**config.mk**
```make
export PLATFORM = ihp-sg13g2
export DESIGN_NAME = id_ex_stage
export DESIGN_NICKNAME = d
export VERILOG_FILES = /design/src/rtl/id_ex_stage.sv
export SDC_FILE = /design/constraint.sdc
export NUM_CORES = 1
export LEC_CHECK = 0
export BUFFER_PORTS_ARGS = -buffer_cell sg13g2_buf_2
export CAP_MARGIN = 20
export CORE_ASPECT_RATIO = 1.2
export CORE_MARGIN = 18
export CORE_UTILIZATION = 45
export DETAILED_ROUTE_END_ITERATION = 8
export HOLD_SLACK_MARGIN = 0.06
export PLACE_DENSITY = 0.79
export SYNTH_ARGS = -nofsm -noshare
export SYNTH_HDL_FRONTEND = slang
export SYNTH_SLANG_ARGS = --single-unit
```
**constraint.sdc**
```tcl
create_clock -name clk -period 2.17 [get_ports clk]
set_clock_uncertainty 0.2 [all_clocks]
set_input_delay 0.1085 -clock clk [delete_from_list [all_inputs] [get_ports clk]]
set_output_delay 0.1085 -clock clk [all_outputs]
set_load 0.05 [all_outputs]
```
**src/rtl/id_ex_stage.sv**
```systemverilog
// ID->EX pipeline register: captures regfile operands, immediate, PC and control,
// inserts a bubble on load-use hazards or flush, forwards MEM results, counts stalls.
module id_ex_stage #(
   parameter int unsigned XLEN  = 32,
   parameter int unsigned CTRLW = 8,
   parameter int unsigned CNTW  = 16
) (
   input  logic             clk,
   input  logic             rst_n,
   input  logic             id_valid,
   input  logic [XLEN-1:0]  id_pc,
   input  logic [4:0]       id_rs1addr,
   input  logic [4:0]       id_rs2addr,
   input  logic             id_rs1_used,
   input  logic             id_rs2_used,
   input  logic [4:0]       id_rdaddr,
   input  logic [XLEN-1:0]  rs1o,
   input  logic [XLEN-1:0]  rs2o,
   input  logic [XLEN-1:0]  id_imm,
   input  logic [CTRLW-1:0] id_ctrl,
   input  logic             id_regwr,
   input  logic             id_memrd,
   input  logic             id_memwr,
   input  logic             mem_regwr,
   input  logic [4:0]       mem_rdaddr,
   input  logic [XLEN-1:0]  mem_result,
   input  logic             flush,
   output logic             stall_if,
   output logic             ex_valid,
   output logic [XLEN-1:0]  ex_pc,
   output logic [XLEN-1:0]  ex_imm,
   output logic [XLEN-1:0]  ex_rs1val,
   output logic [XLEN-1:0]  ex_rs2val,
   output logic [4:0]       ex_rs1addr,
   output logic [4:0]       ex_rs2addr,
   output logic [4:0]       ex_rdaddr,
   output logic [CTRLW-1:0] ex_ctrl,
   output logic             ex_regwr,
   output logic             ex_memrd,
   output logic             ex_memwr,
   output logic [CNTW-1:0]  stall_cnt
);

   logic            hz;
   logic            rs1_match;
   logic            rs2_match;
   logic            fwd1;
   logic            fwd2;
   logic            bubble;
   logic            cnt_sat;
   logic [XLEN-1:0] rs1_fwd;
   logic [XLEN-1:0] rs2_fwd;

   // Load in EX whose rd is needed by ID: value not available until after MEM.
   always_comb begin
      rs1_match = id_rs1_used & (id_rs1addr == ex_rdaddr);
      rs2_match = id_rs2_used & (id_rs2addr == ex_rdaddr);
      hz        = ex_valid & ex_memrd & (ex_rdaddr != 5'd0) & id_valid &
                  (rs1_match | rs2_match);
   end

   assign stall_if = hz & ~flush;
   assign bubble   = flush | hz;

   // WB producers already land on rs*o (regfile writes on negedge), so only MEM is bypassed.
   always_comb begin
      fwd1    = mem_regwr & (mem_rdaddr != 5'd0) & (mem_rdaddr == id_rs1addr);
      fwd2    = mem_regwr & (mem_rdaddr != 5'd0) & (mem_rdaddr == id_rs2addr);
      rs1_fwd = fwd1 ? mem_result : rs1o;
      rs2_fwd = fwd2 ? mem_result : rs2o;
   end

   always_ff @(posedge clk or negedge rst_n) begin
      if (!rst_n) begin
         ex_valid   <= 1'b0;
         ex_pc      <= '0;
         ex_imm     <= '0;
         ex_rs1val  <= '0;
         ex_rs2val  <= '0;
         ex_rs1addr <= 5'd0;
         ex_rs2addr <= 5'd0;
         ex_rdaddr  <= 5'd0;
         ex_ctrl    <= '0;
         ex_regwr   <= 1'b0;
         ex_memrd   <= 1'b0;
         ex_memwr   <= 1'b0;
      end else if (bubble) begin
         // Data fields hold; only the qualifying bits are cleared.
         ex_valid <= 1'b0;
         ex_regwr <= 1'b0;
         ex_memrd <= 1'b0;
         ex_memwr <= 1'b0;
      end else begin
         ex_valid   <= id_valid;
         ex_pc      <= id_pc;
         ex_imm     <= id_imm;
         ex_rs1val  <= rs1_fwd;
         ex_rs2val  <= rs2_fwd;
         ex_rs1addr <= id_rs1addr;
         ex_rs2addr <= id_rs2addr;
         ex_rdaddr  <= id_rdaddr;
         ex_ctrl    <= id_ctrl;
         ex_regwr   <= id_regwr & id_valid;
         ex_memrd   <= id_memrd & id_valid;
         ex_memwr   <= id_memwr & id_valid;
      end
   end

   assign cnt_sat = &stall_cnt;

   always_ff @(posedge clk or negedge rst_n) begin
      if (!rst_n) begin
         stall_cnt <= '0;
      end else if (stall_if && !cnt_sat) begin
         stall_cnt <= stall_cnt + CNTW'(1);
      end
   end

endmodule

```
; Yosys cells after proc, flatten, opt, wreduce, memory -nomap -nowiden
; Index checks and enable logic that the tools add are counted.
[classes]
addsub = 1
n_eq_ne = 4
mux = 6
bitwise_logic = 16
n_reduce_logical = 5
[op_table]
columns = op, count
row1 = $mux W32, 2
row2 = $eq A5 B5 Y1, 4
row3 = $add A16 B1 Y16 const B, 1
row4 = $reduce_and A16 Y1, 1
row5 = $and A1 B1 Y1, 13
row6 = $reduce_bool A5 Y1, 2
row7 = $mux W1, 4
row8 = $or A1 B1 Y1, 2
row9 = $logic_and A1 B1 Y1, 1
row10 = $logic_not A1 Y1, 1
row11 = $not A1 Y1, 1
[totals]
reg_bits = 171
input_bits = 198

; Logic depth before layout (Yosys ltp)
; Gate-level depths: netlist of run 1.
[depth]
depth_word = 6
depth_mapped = 9
depth_no_buf = 5

; Worst setup path before layout of run 1
; Ideal clock, no wire load.
[synth_timing]
kind = reg2reg
from = reg ex_rdaddr[1]
to = reg ex_imm[0]
setup_time_ps = 123
arrival_ps = 1396
required_time_ps = 1847
path_slack_ps = 451
stages_incl_launch_ff = 10
path_buffers = 4
period_less_slack_ps = 1719
path_cell_list = dfrbpq_1 > xor2_1 > nor4_2 > a22oi_1 > buf_4 > o21ai_1 > buf_8 > buf_16 > buf_16 > mux2_1
[synth_via]
elab_chain_len = 5
elab_cells_between_ends = 10
[synth_lines]
columns = element, line
row1 = from (decl), 36  ; output logic [4:0] ex_rdaddr,
row2 = from (signal assigned), 101  ; ex_rdaddr <= id_rdaddr;
row3 = "$eq A5 B5 Y1, or another cell as far along", 56  ; rs1_match = id_rs1_used & (id_rs1addr == ex_rdaddr);
row4 = "$and A1 B1 Y1, on equally long branches", "56, 57, 58"
row5 = $or A1 B1 Y1 or $and A1 B1 Y1 (tied branches), "59, 58"
row6 = $and A1 B1 Y1 (*), 58  ; hz = ex_valid & ex_memrd & (ex_rdaddr != 5'd0) & id_valid &
row7 = $or A1 B1 Y1 (*), 63  ; assign bubble = flush | hz;
row8 = to (signal assigned), 96  ; ex_imm <= id_imm;
row9 = to (decl), 31  ; output logic [XLEN-1:0] ex_imm,
; Every way passes the cells marked *; elsewhere a longest branch is shown, timed or not.
; A chain may end at the register's enable or synchronous reset.

; Worst setup path in the final report of run 1
[layout_timing]
from = in id_rs2addr[2]
to = reg ex_rs2val[30]
[layout_via]
elab_chain_len = 5
elab_cells_between_ends = 8
[layout_lines]
columns = element, line
row1 = from (decl), 13  ; input logic [4:0] id_rs2addr,
row2 = $eq A5 B5 Y1, 57  ; rs2_match = id_rs2_used & (id_rs2addr == ex_rdaddr);
row3 = $and A1 B1 Y1, 57
row4 = $or A1 B1 Y1, 59  ; (rs1_match | rs2_match);
row5 = $and A1 B1 Y1, 58
row6 = $or A1 B1 Y1, 63
row7 = to (signal assigned), 98  ; ex_rs2val <= rs2_fwd;
row8 = to (decl), 33  ; output logic [XLEN-1:0] ex_rs2val,
; Parallel ways exist; a longest one is shown, timed or not.

==> impl_metrics.py, run 1 <==
metrics = {
    "drt": {
        "avgRoutedWirePerCell_um": 38.4,
        "dr.pass1.iters": 4,
        "drtAntennaViolNets": 0,
        "detail_route.iter0.violations": 573,
        "via_count": 7532,
        "viasPerCell": 6.11,
        "drc_errors": 0,
        "finalWirelength_mm": 47.4,
    },
    "global_routing": {
        "grt_pass1_vias": 7442,
        "grt.overflow.total": 0,
        "antenna_found_initial": 0,
        "grt_max_degree": 17,
        "grt_pass1_wl_mm": 62.4,
        "grt_use_total_pct": 12.4,
    },
    "synthesis": {
        "synth.avg_cell_area_um2": 27.0,
        "yosys.area.top_type": "dfrbpq_1",
        "synth-xor-area-share_pct": 3.36,
        "yosysSeqAreaShare_pct": 58.8,
        "synthDistinctLibCells": 26,
        "synth_compound_area_share_pct": 0.637,
        "synth_mux_area_share_pct": 27.6,
        "synth-seq-cells": 171,
        "synth_area_mm2": 0.0142,
        "yosys.area_share.simple_pct": 4.08,
        "syn_nets": 726,
        "synth_area_leaders": "dfrbpq_1 59%, mux2_1 28%, buf_16 3.2%",
        "synth_warnings": 1,
        "synth_comb_area_leader": "multiplexers",
        "synth_top_area_share_pct": 58.8,
        "synthCells": 528,
    },
    "finish": {
        "final_cell_mix": "380 x buf_2, 232 x dlygate4sd3_1, 217 x mux2_1",
        "num_antenna_cells": 0,
        "area_growth_syn_to_layout_pct": 60.3,
        "layout_commonest_cell": "buf_2",
        "drive_gt1_share_pct": 35.6,
        "nets": 1422,
    },
    "floorplan": {
        "die_h_um": 231,
        "pin_count": 370,
        "fp.dieArea_mm2": 0.0458,
        "n_tap_cell": 0,
        "rows": 51,
        "dieWidth_um": 198,
        "core_mm2": 0.0312,
        "start_util_pct": 45.7,
    },
    "hold_path": {
        "min_path_type": "input port to register",
        "hold_depth": 3,
    },
    "clock_tree": {
        "clkSinkCount": 171,
        "cts_max_level": 5,
        "clk_pin_slew_ns": 0.03,
        "clockBufferDepth": 3,
        "clkLatencyLatePin_ns": 0.37,
        "cts_tree": "built",
        "cts-buffers-inserted": 49,
        "cts_repair_resize_count": 0,
        "cts_root_buf": "buf_8",
    },
    "placement": {
        "dp_hpwl_mm": 28.1,
        "portBuffers": 369,
        "gp_congestion": 0.623,
    },
    "job": {
        "cap_violations": 0,
    },
    "status": {
        "violations": "max-fanout violations",
        "status": "finished with violations",
    },
    "power_and_ir_drop": {
        "power_density_mw_per_mm2": 416,
        "p_leak_uw": 0.804,
        "ir_worst_vdd_mv": 5.19,
    },
    "sta": {
        "whs_ns": 0.0959,
        "worst_slew_pin_slew_ns": 0.316,
        "final_hold_viol_count": 0,
        "setup_viol_count_final": 0,
        "drv_fanout": 1,
        "finalCritPeriodShare_pct": 93.2,
        "maxSlewViolCount": 0,
        "rsz0062_at_grt": "no",
        "period_minus_slack_ns": 2.02,
        "fin_setup_tns_ns": 0,
        "max-slew-margin-rel_pct": 87.4,
        "fmax_ghz": 0.495,
    },
    "critical_path": {
        "r2r_cells": 8,
        "cp_max_fo": 8,
        "worst-path-buf-inv": 5,
        "end_kind": "register",
        "cp_num_cells": 10,
        "critPathLaunchType": "input port",
        "crit_path_top_delay_cell": "dlygate4sd3_1",
        "critPathArrivalTime_ns": 2.07,
        "crit_path_max_incr_delay_ns": 0.40,
        "cp_cell_sequence": "dlygate4sd3_1 > buf_2 > xor2_1 > nor3_1 > nand4_1 > buf_4 > buf_1 > mux2_1 > dlygate4sd3_1 > mux2_1",
        "worst-endpoint-required_ns": 2.22,
        "worstSetupPathType": "input port to register",
        "cp_top_family": "buffers and inverters",
    },
}
[final cells by class]
class / count / area [um^2]
repair buffers: 674 / 7740
clock inverters: 11 / 59.9
clock buffers: 49 / 1500
fillers: 1090 / 8350
inverters: 11 / 59.9
flip-flops and latches: 171 / 8380
multi-input cells: 317 / 5090
[Yosys cell counts]
cell      count
buf_16       10
dfrbpq_1    171
and4_1        3
buf_1         8
xnor2_1       9
mux2_1      217
nand4_1       5
nand2b_1      2
a21o_1        2
nor4_2        2
a22oi_1       1
buf_2         3
o21ai_1       4
and2_1        4
nor4_1       13
buf_8         7
buf_4         1
nand3_1       7
nor2b_1       1
and3_1        1
xor2_1       24
nor3_1        7
nor2_1        8
a21oi_1       2
inv_1        11
nand2_1       5
[worst paths after layout]
check,start,end,slack (ns)
max in group asynchronous,rst_n,ex_pc[21],0.88
worst max register to register,ex_rdaddr[4],ex_rs2val[15],0.22
worst min register to register,stall_cnt[6],stall_cnt[6],0.11
min in group asynchronous,rst_n,ex_rs1val[26],0.18
worst min-delay path,id_pc[18],ex_pc[18],0.1
worst max-delay path,id_rs2addr[2],ex_rs2val[30],0.15
[sequential cells by signal, indices dropped and copies added (netlist names), 5 cells and up]
register and cells:
ex_rs2val 32, ex_ctrl 8, ex_rs1val 32, ex_rdaddr 5
ex_pc 32, stall_cnt 16, ex_rs2addr 5, ex_rs1addr 5
ex_imm 32
[stage by stage]
stage                     area, um^2  instances  total power (uW)  setup WS [ns]  utilization (%)
final                          22800       1233              9490          0.148             73.2
after global routing           22800       1233              9740         0.0810             73.2
after CTS                      22300       1198              9360         0.0909             71.4
after detailed placement       17400        938              5930          0.219             55.9
after global placement         17400        938              5920          0.260             55.9
after floorplan                14200        528              5460          0.451                -
[cells by family (layout without fill, tap and decap cells)]
logic type,count (synthesis),count (layout)
buffers and inverters,40,745
xor gates and xnor gates,33,33
AOI/OAI and AO/OA,9,9
DFF,171,171
and+or+nand+nor,58,58
muxes,217,217
[report_power, final]
group	switching, uW	total, uW	internal, uW
clock	1050	3250	2200
sequential	123	4640	4520
combinational	881	1600	718
total	2050	9490	7440
[tightest hold or removal path: stages]
cell and delay [ns]:
dlygate4sd3_1 0.35, buf_2 0.07, mux2_1 0.08
[repair_timing]
item | CTS | global route
setup endpoints to repair | 0 | 3
hold buffers | 200 | 32
endpoints found under the hold margin | 190 | 38
setup buffers | 0 | 3
[layer usage]
layer / wire [um] / track usage [%] / up-vias
Metal5: 8 / 0 / -
Metal3: 19300 / 18.3 / 388
Metal4: 3480 / 1.17 / 4
Metal2: 24600 / 31.4 / 3703
Metal1: - / - / 3437
No activity file was read; power rests on OpenSTA's default activity.
==> run 2, diff against run 1 <==
CORE_UTILIZATION = 44   (was 45)
clock period = 1.8 ns   (was 2.17 ns; I/O delays follow)
==> run 2 against run 1 <==
  * Hold slack got worse by 0.019 ns
  * Sequential share of layout area decreased by 0.20 points
  * First-iteration DRC count is 7.7% lower
  * Critical path depth stayed put
  * Global-route usage grew 0.25 points
  * Count of clock-buffer cells in the layout unchanged
  * Largest power group unchanged
  * Total power increased by 21%
  * Setup slack worse by 0.14 ns
  * The run still ends with max-fanout violations unresolved
  * Routed wire length fell by 1.3%
  * Register-to-register slack worse by 0.13 ns
  * Sequential cell count unchanged
  * Via count fell by 2.7%
==> impl_metrics.py, run 2 (synthesis results as in run 1) <==
metrics = {
    "drt": {
        "drc_errors": 0,
        "drtAntennaViolNets": 0,
        "via_count": 7325,
        "dr.pass1.iters": 5,
        "finalWirelength_mm": 46.8,
        "avgRoutedWirePerCell_um": 38.1,
        "wl_metal3_mm": 19.8,
        "detail_route.iter0.violations": 529,
        "metal4_length_mm": 2.40,
        "viasPerCell": 5.96,
        "drt-metal2-wl_mm": 24.6,
    },
    "hold_path": {
        "min_path_type": "input port to register",
        "min_from": "id_imm[4]",
    },
    "finish": {
        "nets": 1418,
        "num_antenna_cells": 0,
        "area_growth_syn_to_layout_pct": 61.3,
        "fin_util_pct": 72.8,
        "final_cell_mix": "386 x buf_2, 217 x mux2_1, 217 x dlygate4sd3_1",
        "layout_commonest_cell": "buf_2",
        "drive_gt1_share_pct": 37.9,
    },
    "clock_tree": {
        "clkSinkCount": 171,
        "cts_max_level": 5,
        "cts-buffers-inserted": 49,
        "clkLatencyLatePin_ns": 0.37,
        "cts_tree": "built",
        "clk_pin_slew_ns": 0.03,
        "clockBufferDepth": 3,
        "cts_root_buf": "buf_8",
    },
    "critical_path": {
        "crit_path_max_incr_delay_ns": 0.41,
        "cp_top_family": "buffers and inverters",
        "critPathArrivalTime_ns": 1.84,
        "cp_cell_sequence": "dlygate4sd3_1 > buf_2 > xor2_1 > nor3_2 > nand4_1 > buf_4 > buf_4 > mux2_1 > dlygate4sd3_1 > mux2_1",
        "critPathLaunchType": "input port",
        "worstSetupPathType": "input port to register",
        "r2r-start": "ex_rdaddr[0]",
        "worst-endpoint-required_ns": 1.85,
        "end_kind": "register",
        "worst-path-buf-inv": 5,
        "cp_max_fo": 4,
        "startpoint": "id_rs1addr[0]",
        "crit_path_top_delay_cell": "dlygate4sd3_1",
    },
    "floorplan": {
        "die_h_um": 233,
        "pin_count": 370,
        "core_mm2": 0.0316,
        "start_util_pct": 45.1,
        "dieWidth_um": 200,
        "rows": 51,
        "n_tap_cell": 0,
        "fp.dieArea_mm2": 0.0467,
    },
    "sta": {
        "rsz0062_at_grt": "yes",
        "final_hold_viol_count": 0,
        "drv_fanout": 1,
        "setup_viol_count_final": 0,
        "worst_slew_pin_slew_ns": 0.263,
        "maxSlewViolCount": 0,
        "whs_ns": 0.0766,
        "max-slew-margin-rel_pct": 89.5,
        "period_minus_slack_ns": 1.79,
        "worst_slack_ns": 0.00843,
        "fin_setup_tns_ns": 0,
        "finalCritPeriodShare_pct": 99.5,
        "fmax_ghz": 0.558,
    },
    "placement": {
        "dp_hpwl_mm": 28.0,
        "dpl_worst_slack_ns": 0.0866,
        "portBuffers": 369,
        "gp_congestion": 0.635,
    },
    "status": {
        "violations": "max-fanout violations",
        "status": "finished with violations",
    },
    "global_routing": {
        "grt_max_degree": 17,
        "grt.overflow.total": 0,
        "grt_use_total_pct": 12.6,
        "grt_pass1_wl_mm": 65.1,
        "antenna_found_initial": 0,
        "grt_pass1_vias": 7640,
    },
    "power_and_ir_drop": {
        "ir_worst_vdd_mv": 8.65,
        "power_density_mw_per_mm2": 500,
        "p_leak_uw": 0.825,
        "total_power_uw": 11500,
    },
    "job": {
        "cap_violations": 0,
    },
}
==> run 2: cell count changes in the layout (fill, tap and decap cells not counted), sizes merged <==
cell	delta
dlygate4sd3	-15
dlygate4sd2	+1
buf	+10
==> run 2: layout make-up <==
type	instances	area, um^2
fill	1112	8580
timing repair buffer	670	7860
multi-input combinational	317	5100
inverter	11	59.9
clock inverter	11	59.9
sequential	171	8380
clock buffer	49	1500
==> run 2: final timing paths <==
kind	endpoint	slack, ns	depth (start not counted)
setup / recovery	ex_rs1val[24]	0.008	10
hold / removal	ex_imm[4]	0.08	3
setup reg to reg	ex_pc[22]	0.09	9
hold reg to reg	stall_cnt[4]	0.10	1
max in group asynchronous	ex_pc[21]	0.61	4
min in group asynchronous	stall_cnt[1]	0.29	3
==> run 2: routing by layer <==
| layer | GRT usage [%] | share of wire, % |
|---|---|---|
| Metal5 | 0 | 0 |
| Metal4 | 0.800 | 5.1 |
| Metal3 | 19.0 | 42 |
| Metal2 | 32.0 | 53 |
==> run 2: power breakdown <==
part	total (uW)	internal [uW]	switching, uW
clock	3950	2660	1300
sequential	5600	5450	150
combinational	1940	872	1060
==> run 2: what timing repair did <==
action | CTS | global route
pin swaps | 0 | 8
resized for setup | 7 | 10
endpoints found under the hold margin | 228 | 27
setup endpoints to repair | 1 | 50
hold buffers | 202 | 16
setup buffers | 0 | 6
==> run 2: worst min-delay path, stage by stage <==
cell,delay (ns)
dlygate4sd3_1,0.35
buf_2,0.07
mux2_1,0.08
==> run 2: metrics by stage <==
| step | std cells | cell area [um^2] |
|---|---|---|
| 3_3_place_gp | 945 | 17700 |
| 3_5_place_dp | 945 | 17700 |
| 2_1_floorplan | 528 | 14200 |
| 6_report | 1229 | 23000 |
| 4_1_cts | 1207 | 22600 |
| 5_1_grt | 1229 | 23000 |
==> run 3, diff against run 2 <==
CORE_UTILIZATION = 45   (was 44)
PLACE_DENSITY = 0.77   (was 0.79)
clock period = 1.7 ns   (was 1.8 ns; I/O delays follow)
==> run 3 against run 2 <==
  * The flow finishes with violations (max-fanout violations, negative setup slack)
  * Sequential share of layout area decreased by 0.93 points
  * Non-clock buffer count rose by 33
  * Cell area increased by 2.6%
  * Core utilization is 2.8 points higher
  * Critical endpoint is now ex_rs1val[21]
  * Highest routed layer is now Metal5
==> impl_metrics.py, run 3 (synthesis results as in run 1) <==
metrics = {
    "clock_tree": {
        "cts_max_level": 5,
        "cts_tree": "built",
        "clkSinkCount": 171,
        "clk_pin_slew_ns": 0.03,
        "cts-buffers-inserted": 49,
        "clockBufferDepth": 3,
        "cts_root_buf": "buf_8",
        "clkLatencyLatePin_ns": 0.37,
    },
    "floorplan": {
        "rows": 51,
        "dieWidth_um": 198,
        "pin_count": 370,
        "fp.dieArea_mm2": 0.0458,
        "die_h_um": 231,
        "start_util_pct": 45.7,
        "core_mm2": 0.0312,
        "n_tap_cell": 0,
    },
    "global_routing": {
        "grt_max_degree": 17,
        "grt_use_total_pct": 12.2,
        "grt_pass1_wl_mm": 62.0,
        "grt.overflow.total": 0,
        "antenna_found_initial": 0,
        "grt_pass1_vias": 7424,
    },
    "drt": {
        "drc_errors": 0,
        "finalWirelength_mm": 47.7,
        "drtAntennaViolNets": 0,
        "avgRoutedWirePerCell_um": 37.8,
        "detail_route.iter0.violations": 588,
        "via_count": 7489,
        "viasPerCell": 5.93,
        "dr.pass1.iters": 5,
    },
    "sta": {
        "drv_fanout": 1,
        "period_minus_slack_ns": 1.71,
        "maxSlewViolCount": 0,
        "setup_viol_count_final": 1,
        "rsz0062_at_grt": "yes",
        "fmax_ghz": 0.585,
        "final_hold_viol_count": 0,
        "worst_slew_pin_slew_ns": 0.274,
        "worst_slack_ns": -0.00894,
        "whs_ns": 0.0848,
        "finalCritPeriodShare_pct": 101,
        "max-slew-margin-rel_pct": 89.1,
    },
    "placement": {
        "gp_congestion": 0.633,
        "dpl_worst_slack_ns": 0.0697,
        "portBuffers": 369,
        "dp_hpwl_mm": 28.1,
    },
    "power_and_ir_drop": {
        "switching_share_pct": 21.9,
        "combPwrFrac_pct": 17.3,
        "p_int_uw": 9550,
        "power_density_mw_per_mm2": 519,
        "p_switching_uw": 2680,
        "p_seq_share_pct": 48.5,
        "clkPwrFrac_pct": 34.2,
        "p_leak_uw": 0.778,
        "ir_worst_vdd_mv": 12.4,
        "total_power_uw": 12200,
    },
    "critical_path": {
        "worst-path-buf-inv": 5,
        "crit_path_top_delay_cell": "dlygate4sd3_1",
        "end_kind": "register",
        "cp_max_fo": 6,
        "worstSetupPathType": "input port to register",
        "cp_cell_sequence": "dlygate4sd3_1 > buf_2 > xor2_1 > nor3_2 > nand4_1 > buf_8 > buf_1 > mux2_1 > dlygate4sd3_1 > mux2_1",
        "critPathArrivalTime_ns": 1.76,
        "cp_top_family": "buffers and inverters",
        "critPathLaunchType": "input port",
        "crit_path_max_incr_delay_ns": 0.38,
        "worst-endpoint-required_ns": 1.75,
    },
    "status": {
        "violations": "max-fanout violations, negative setup slack",
        "status": "finished with violations",
    },
    "finish": {
        "n_fill_cell": 1032,
        "nets": 1451,
        "layout_commonest_cell": "buf_2",
        "area_growth_syn_to_layout_pct": 65.5,
        "fin_util_pct": 75.6,
        "drive_gt1_share_pct": 37.0,
        "final_cell_mix": "382 x buf_2, 236 x dlygate4sd3_1, 217 x mux2_1",
        "num_antenna_cells": 0,
    },
    "job": {
        "cap_violations": 0,
    },
    "hold_path": {
        "min_path_type": "input port to register",
    },
}
run 3: cell types whose count changed in the layout (fill, tap and decap cells not counted), sizes merged:
cell,before,now
dlygate4sd3,217,236
buf,501,513
dlygate4sd2,1,3
run 3: power by group through the flow:
stage | logic (uW) | clock network [uW] | registers, uW
2_1_floorplan | 442 | 0 | 6530
3_3_place_gp | 1640 | 0 | 5940
3_5_place_dp | 1650 | 0 | 5940
4_1_cts | 1950 | 4140 | 5910
5_1_grt | 2190 | 4380 | 5960
6_report | 2110 | 4190 | 5930
run 3: layout make-up:
type                    count  area (um^2)  share of cell area [%]
multi-input cells         317         5110                    21.7
flip-flops and latches    171         8380                    35.6
repair buffers            703         8460                    35.9
clock inverters            11         59.9                   0.254
clock buffers              49         1500                    6.38
inverters                  11         59.9                   0.254
run 3: final timing paths:
| path | startpoint | to | slack (ns) | depth (start not counted) |
|---|---|---|---|---|
| max | id_rs1addr[4] | ex_rs1val[21] | -0.009 | 10 |
| min | id_imm[19] | ex_imm[19] | 0.08 | 3 |
| max reg2reg | ex_rdaddr[1] | ex_rs1val[13] | 0.07 | 8 |
| min reg2reg | stall_cnt[6] | stall_cnt[6] | 0.09 | 1 |
| max in group asynchronous | rst_n | stall_cnt[11] | 0.58 | 4 |
| min in group asynchronous | rst_n | ex_rs1addr[1] | 0.26 | 3 |
run 3: what timing repair did:
action	4_1_cts	5_1_grt
setup buffers	0	12
pin swaps	1	4
hold buffers	203	36
gates resized for setup	6	29
endpoints found under the setup margin	1	84
endpoints found under the hold margin	211	103
run 3: through the flow:
step           TNS (ns)  instance area, um^2  cells
3_5_place_dp          0                17800    953
3_3_place_gp          0                17800    953
6_report       -0.00894                23600   1262
2_1_floorplan         0                14300    528
5_1_grt          -0.116                23600   1262
4_1_cts               0                22700   1216
run 3: worst reg2reg max path, stage by stage, from the launching register on:
cell	delay, ns
dfrbpq_2	0.20
xor2_1	0.11
nor4_2	0.14
a22oi_1	0.11
o21ai_1	0.18
buf_8	0.14
buf_8	0.09
buf_1	0.13
mux2_1	0.20
run 3: per-layer routing:
| layer | track usage (%) | up-vias | share of wire [%] | wire length (um) |
|---|---|---|---|---|
| Metal1 | - | 3489 | - | - |
| Metal4 | 0.833 | 7 | 6.3 | 3010 |
| Metal5 | 0 | - | 0.054 | 26 |
| Metal3 | 18.1 | 313 | 40 | 19200 |
| Metal2 | 31.2 | 3680 | 53 | 25500 |
